$ cat config.mk
export PLATFORM = asap7
export DESIGN_NAME = time_disp_scan
export DESIGN_NICKNAME = d
export VERILOG_FILES = /design/src/rtl/time_disp_scan.sv
export SDC_FILE = /design/constraint.sdc
export NUM_CORES = 1
export LEC_CHECK = 0
export BUFFER_PORTS_ARGS = -buffer_cell BUFx2_ASAP7_75t_R
export CAP_MARGIN = 30
export CORE_MARGIN = 1
export CORE_UTILIZATION = 54
export CORNER = BC
export DETAILED_ROUTE_END_ITERATION = 16
export GPL_TIMING_DRIVEN = 0
export PLACE_DENSITY_LB_ADDON = 0.2
export SLEW_MARGIN = 10
export SYNTH_ARGS = -nofsm -noshare
export SYNTH_HDL_FRONTEND = slang
export SYNTH_SLANG_ARGS = --single-unit
export TNS_END_PERCENT = 100
$ cat constraint.sdc
# times in ps, capacitances in fF
create_clock -name clk -period 270 [get_ports clk]
set_input_delay 40.5 -clock clk [delete_from_list [all_inputs] [get_ports clk]]
set_output_delay 40.5 -clock clk [all_outputs]
set_load 2 [all_outputs]
$ cat src/rtl/time_disp_scan.sv
// rtl/time_disp_scan.sv - six-digit multiplexed seven-segment scan driver
// Frame-coherent snapshot, anti-ghost blanking, leading-zero suppression, set-mode blink.
module time_disp_scan #(
    parameter int SCAN_DIV  = 50000,
    parameter int BLANK_CYC = 2,
    parameter int BLINK_DIV = 25000000,
    parameter int HIDE_LZ   = 1
) (
    input  logic       clk,
    input  logic       sys_rst_p,
    input  logic       set_time,
    input  logic [7:0] hour,
    input  logic [7:0] min,
    input  logic [7:0] sec,
    output logic [7:0] seg,
    output logic [5:0] dig_n
);

    localparam int PW = $clog2(SCAN_DIV);
    localparam int BW = (BLINK_DIV > 1) ? $clog2(BLINK_DIV) : 1;

    logic [PW-1:0] pcnt;
    logic [2:0]    idx;
    logic [BW-1:0] bcnt;
    logic          blink_on;
    logic          set_q;
    logic [23:0]   snap;

    logic          frame_start;
    logic          slot_end;
    logic [23:0]   snap_eff;
    logic          set_rise;
    logic [BW-1:0] bcnt_eff;
    logic          blink_eff;
    logic          bcnt_wrap;
    logic [3:0]    nib;
    logic          dp_on;
    logic          blank_lz;
    logic          blank_blink;
    logic [7:0]    seg_next;
    logic [5:0]    dig_next;

    function automatic logic [6:0] encode(input logic [3:0] v);
        logic [6:0] r;
        case (v)
            4'd0:    r = 7'h3F;
            4'd1:    r = 7'h06;
            4'd2:    r = 7'h5B;
            4'd3:    r = 7'h4F;
            4'd4:    r = 7'h66;
            4'd5:    r = 7'h6D;
            4'd6:    r = 7'h7D;
            4'd7:    r = 7'h07;
            4'd8:    r = 7'h7F;
            4'd9:    r = 7'h6F;
            default: r = 7'h40;
        endcase
        return r;
    endfunction

    // The frame-start cycle uses the live inputs so the displayed value
    // always matches the snapshot being taken in that same cycle.
    always_comb begin
        frame_start = (pcnt == '0) && (idx == 3'd0);
        slot_end    = (pcnt == PW'(SCAN_DIV - 1));
        snap_eff    = frame_start ? {hour, min, sec} : snap;
        set_rise    = set_time & ~set_q;
        bcnt_eff    = set_rise ? '0 : bcnt;
        blink_eff   = set_rise | blink_on;
        bcnt_wrap   = (bcnt_eff == BW'(BLINK_DIV - 1));
    end

    always_comb begin
        nib = 4'd0;
        case (idx)
            3'd0:    nib = snap_eff[3:0];
            3'd1:    nib = snap_eff[7:4];
            3'd2:    nib = snap_eff[11:8];
            3'd3:    nib = snap_eff[15:12];
            3'd4:    nib = snap_eff[19:16];
            3'd5:    nib = snap_eff[23:20];
            default: nib = 4'd0;
        endcase
    end

    always_comb begin
        dp_on       = (idx == 3'd2) || (idx == 3'd4);
        blank_lz    = (HIDE_LZ != 0) && (idx == 3'd5) && (nib == 4'd0);
        blank_blink = set_time && !blink_eff && (idx >= 3'd2);
        seg_next    = 8'hFF;
        dig_next    = 6'h3F;
        if (int'(pcnt) >= BLANK_CYC) begin
            case (idx)
                3'd0:    dig_next = 6'h3E;
                3'd1:    dig_next = 6'h3D;
                3'd2:    dig_next = 6'h3B;
                3'd3:    dig_next = 6'h37;
                3'd4:    dig_next = 6'h2F;
                3'd5:    dig_next = 6'h1F;
                default: dig_next = 6'h3F;
            endcase
            if (!blank_lz && !blank_blink) begin
                seg_next = ~{dp_on, encode(nib)};
            end
        end
    end

    always_ff @(posedge clk or posedge sys_rst_p) begin
        if (sys_rst_p) begin
            pcnt     <= '0;
            idx      <= 3'd0;
            snap     <= 24'h0;
            bcnt     <= '0;
            blink_on <= 1'b1;
            set_q    <= 1'b0;
            seg      <= 8'hFF;
            dig_n    <= 6'h3F;
        end else begin
            set_q <= set_time;
            snap  <= snap_eff;
            seg   <= seg_next;
            dig_n <= dig_next;
            if (slot_end) begin
                pcnt <= '0;
                idx  <= (idx == 3'd5) ? 3'd0 : idx + 3'd1;
            end else begin
                pcnt <= pcnt + 1'b1;
            end
            // A set_time rise restarts the blink phase; it overrides a coincident wrap.
            if (bcnt_wrap) begin
                bcnt     <= '0;
                blink_on <= ~blink_eff;
            end else begin
                bcnt     <= bcnt_eff + 1'b1;
                blink_on <= blink_eff;
            end
        end
    end

endmodule

# Yosys cells after proc, flatten, opt, wreduce, memory -nomap -nowiden
# Memory sizes are Yosys's and may differ from the RTL's.
# Index checks and enable logic that the tools add are counted.
# word_totals
wordCells,51
inputBits,27
memories,1
ff_bits,84
mem_bits_ro,112
# classes
reduce_logical,12
magnitude_cmp,2
eq_ne,7
n_bitwise,5
n_mux,13
addsub,3
# memory_table
name,words,width,read_ports,rd_ports_with_merged_regs,wr,line,text
(name not given),16,7,1,0,0,45,case (v)
# ops
operator,count
two-way mux 25 bit,2
one-hot mux 6 bit (6 select lines),1
adder 25 x 1 -> 25 bit (second input constant),1
== test 25 bit (second input constant),1
two-way mux 24 bit,1
one-hot mux 4 bit (6 select lines),1
adder 16 x 1 -> 16 bit (second input constant),1
== test 16 bit (second input constant),1
greater-or-equal comparator 16 x 2 -> 1 bit (second input constant),1
zero test 16 bit,1
two-way mux 16 bit,1
two-way mux 8 bit,2
two-way mux 7 bit,2
inverter 8 bit,1
== test 3 x 2 -> 1 bit (second input constant),2
== test 3 bit (second input constant),2
two-way mux 6 bit,1
logical AND 1 bit,5
zero test 4 bit,1
adder 3 x 1 -> 3 bit (second input constant),1
== test 3 x 1 -> 1 bit (second input constant),1
greater-or-equal comparator 3 x 2 -> 1 bit (second input constant),1
zero test 1 bit,3
zero test 3 bit,1
other kinds (6),7

# Logic depth before layout (Yosys ltp)
# logic_depth
depth_word,13
ltp_mapped,11

# Worst setup path before layout
# No wires, ideal clock.
# synth_timing
path_kind,reg-to-reg
from,register bcnt[0]
to,register bcnt[24]
path_slack_ps,-31.5
setup_ps,14.8
period_less_slack_ps,301.5
stages_incl_launch_ff,9
t_arrival_ps,286.8
cell_sequence,DFFASRHQNx1 -> OR3x1 -> OR5x1 -> OR3x2 -> OR3x2 -> OR4x1 -> OR4x1 -> OAI21x1 -> AND3x2
# synth_between
elab_chain_cells,3
word_cells_on_any_way,4
# synth_rtl
element,line,text
from (decl),24,logic [BW-1:0] bcnt;
from (signal assigned),134,bcnt <= bcnt_eff + 1'b1;
two-way mux 25 bit *,68,bcnt_eff = set_rise ? '0 : bcnt;
adder 25 x 1 -> 25 bit or == test 25 bit (tied branches),"134, 70",
two-way mux 25 bit *,130,if (bcnt_wrap) begin
# Every way passes the cells marked *; elsewhere a longest branch is shown, timed or not.
# A chain may end at the register's enable or synchronous reset.

# Worst setup path in the final report
# Ends and elaborated chain as after synthesis.

==> reports/results.ini <==
[status]
outcome = finished with violations
violations = setup timing

[global_routing]
grt-ovfl-total = 0
use_m4 = 0.0200
grt_pass1_vias = 4000
grt_max_degree = 31
grt_util_m3 = 0.178
grt_use_total = 0.0871
gr-usage-m2 = 0.202
top_usage_layer = M2
grt_pass1_wl_um = 1840

[final_layout]
antennaDiodeCount = 0
seqCellArea_um2 = 31.8
area.growth.synth_to_final_pct = 28.6
final_cell_mix = DFFASRHQNx1, TIEHIx1, BUFx2
nFillCells = 568
finalNetCount = 616
multi_input_area_um2 = 26.6
drive_above_1_share = 0.394

[setup_path]
crit_top_cell = OR3x2
worstPathRequired_ps = 305
cp-end-kind = register
critical-path-max-stage-delay_ps = 47
crit_chain = OR3x2, OR5x1, OR3x2, OR3x2, OR4x1, OR4x1, OAI21x1, AND3x2
start_kind = register
cp.arrival_ps = 308
critPathMaxFanout = 5
critPathKind = reg2reg
worst_path_max_delay_cell = DFFASRHQNx1

[power]
power.density_nw_per_um2 = 9770
p_leak_nw = 44.3
peakVddDrop_mv = 4.10

[timing]
setup_viol = 3
clock_skew_ps = 4.40
max-slew-margin-rel = 0.691
hold_violations = 0
fin_ws_ps = -2.78
whs_ps = 5.02
fin_crit_ps = 273
tightest_slew_ps = 99.0
finalMaxSlewViolations = 0
max_freq_mhz = 3670
rsz0062_at_grt = true
min_period_over_period = 1.01

[die]
fp.dieW_um = 12.6
boundaryPins = 41
rows = 39
core_um2 = 111
initial_core_util = 0.547
die_area_um2 = 159
die_y_um = 12.6

[drt]
drc = 0
final_antenna_net_count = 0
detail_route.first_pass.iterations = 4
routedWlPerCell_um = 1.72
finalWirelength_um = 1160
vias_per_cell = 6.43
drt_iter0_drc = 95
vias = 4322

[clock_tree]
clkTransAtPathRegs_ps = 29
clk_latency_ps = 48
cts_made_buffers = 9
root_buffer = BUFx2
htree_num_levels = 3
ctsLongestPathBuffers = 2
cts.sinks = 84
cts_tree = done

[synth]
syn_area_um2 = 60.9
synthArstFlopShare = 1.00
synth_cell_types = 33
synth.avg_cell_area_um2 = 0.157
syn_inst = 387
synth-seq-cells = 84
ys_seq_area_frac = 0.523
ys_top_cells_by_area = DFFASRHQNx1, XOR2x2, NAND2x1
ys_warn_count = 1
synth_top_area_cell = DFFASRHQNx1
synth_ff_type = DFFASRHQNx1
synth_top_area_frac = 0.523

[place]
place_worst_setup_slack_ps = -50.6
gp_congestion = 0.537
dp_hpwl_um = 776
io_buffer_count = 40

[min_path]
hp-class = in2reg

[run]
maxCapViolCount = 0

-- timing repair --
item | in CTS | in global routing
hold buffers | 1 | 5
pin swaps | 18 | 28
hold endpoints to repair | 1 | 5
setup buffers | 41 | 21
resized for setup | 10 | 7
setup endpoints to repair | 21 | 15
-- critical path: cells and delay by family, from the launching register on --
kind            cells  cell delay, ps
flops               1              47
simple gates        7             199
compound gates      1              12
-- stage by stage --
| stage | setup TNS, ps | area (um2) | utilization | instances | power (mW) |
|---|---|---|---|---|---|
| finish | -4.71 | 78.3 | 0.703 | 672 | 0.766 |
| floorplan | -128 | 64.8 | - | 470 | 0.453 |
| global route | -65.8 | 78.3 | 0.703 | 672 | 0.789 |
| CTS | -41.0 | 76.1 | 0.683 | 648 | 0.764 |
| global placement | -397 | 70.0 | 0.628 | 588 | 0.472 |
| detailed placement | -432 | 70.6 | 0.633 | 590 | 0.477 |
-- metal layers --
| layer | routed length (um) | vias up |
|---|---|---|
| M7 | 0 | - |
| M6 | 0 | 0 |
| M1 | - | 1634 |
| M4 | 97 | 36 |
| M3 | 609 | 245 |
| M5 | 30 | 0 |
| M2 | 419 | 2407 |
-- flip-flops by register name, indices dropped and copies added (netlist names) --
signal	count
bcnt	25
snap	24
pcnt	16
seg	8
dig_n	6
idx	3
blink_on	1
set_q	1
-- worst paths after layout --
| kind | startpoint | end | slack [ps] | cells past startpoint |
|---|---|---|---|---|
| setup / recovery | bcnt[0] | bcnt[24] | -3 | 8 |
| min in group asynchronous | sys_rst_p | bcnt[9] | 6 | 2 |
| hold / removal | hour[7] | snap[23] | 5 | 2 |
| hold reg to reg | snap[1] | snap[1] | 47 | 2 |
| max in group asynchronous | sys_rst_p | blink_on | 161 | 4 |
| setup reg to reg | bcnt[0] | bcnt[24] | -3 | 8 |
-- Yosys cell counts, types with 3 or more instances --
master,n
OAI22x1,5
NOR2x1,16
OA22x2,3
AND3x1,20
AOI21x1,4
AND4x1,13
BUFx2,10
OR4x1,12
XOR2x2,16
OR3x1,23
INVx1,37
DFFASRHQNx1,84
OAI21x1,17
AO21x1,23
XNOR2x2,6
OR2x2,16
OA21x2,18
NAND2x1,27
AND2x2,17
-- where the power goes --
part	leakage (nW)	switching [mW]	internal [mW]	total (mW)
logic	33.8	0.0594	0.0638	0.123
registers	9.36	0.0144	0.348	0.362
clock network	1.17	0.151	0.130	0.280
total	44.3	0.224	0.541	0.766
-- final cells by class --
class,count,share of cell area
flip-flops and latches,84,0.406
multi-input cells,251,0.339
repair buffers,110,0.120
tie cells,84,0.0469
well taps,78,0.0290
inverters,37,0.0208
clock buffers,16,0.0203
plain buffers,12,0.0169
-- cell families (layout without fill, tap and decap cells) --
family / count (synthesis) / after routing / share of synthesized area
AND/OR/NAND/NOR: 152 / 152 / 0.231
flip-flops: 84 / 84 / 0.523
AO/OA/AOI/OAI: 77 / 77 / 0.141
buffers and inverters: 51 / 175 / 0.0462
XOR/XNOR: 22 / 22 / 0.0579
other: 1 / 84 / 0.000718
No activity file was read; power rests on OpenSTA's default activity.
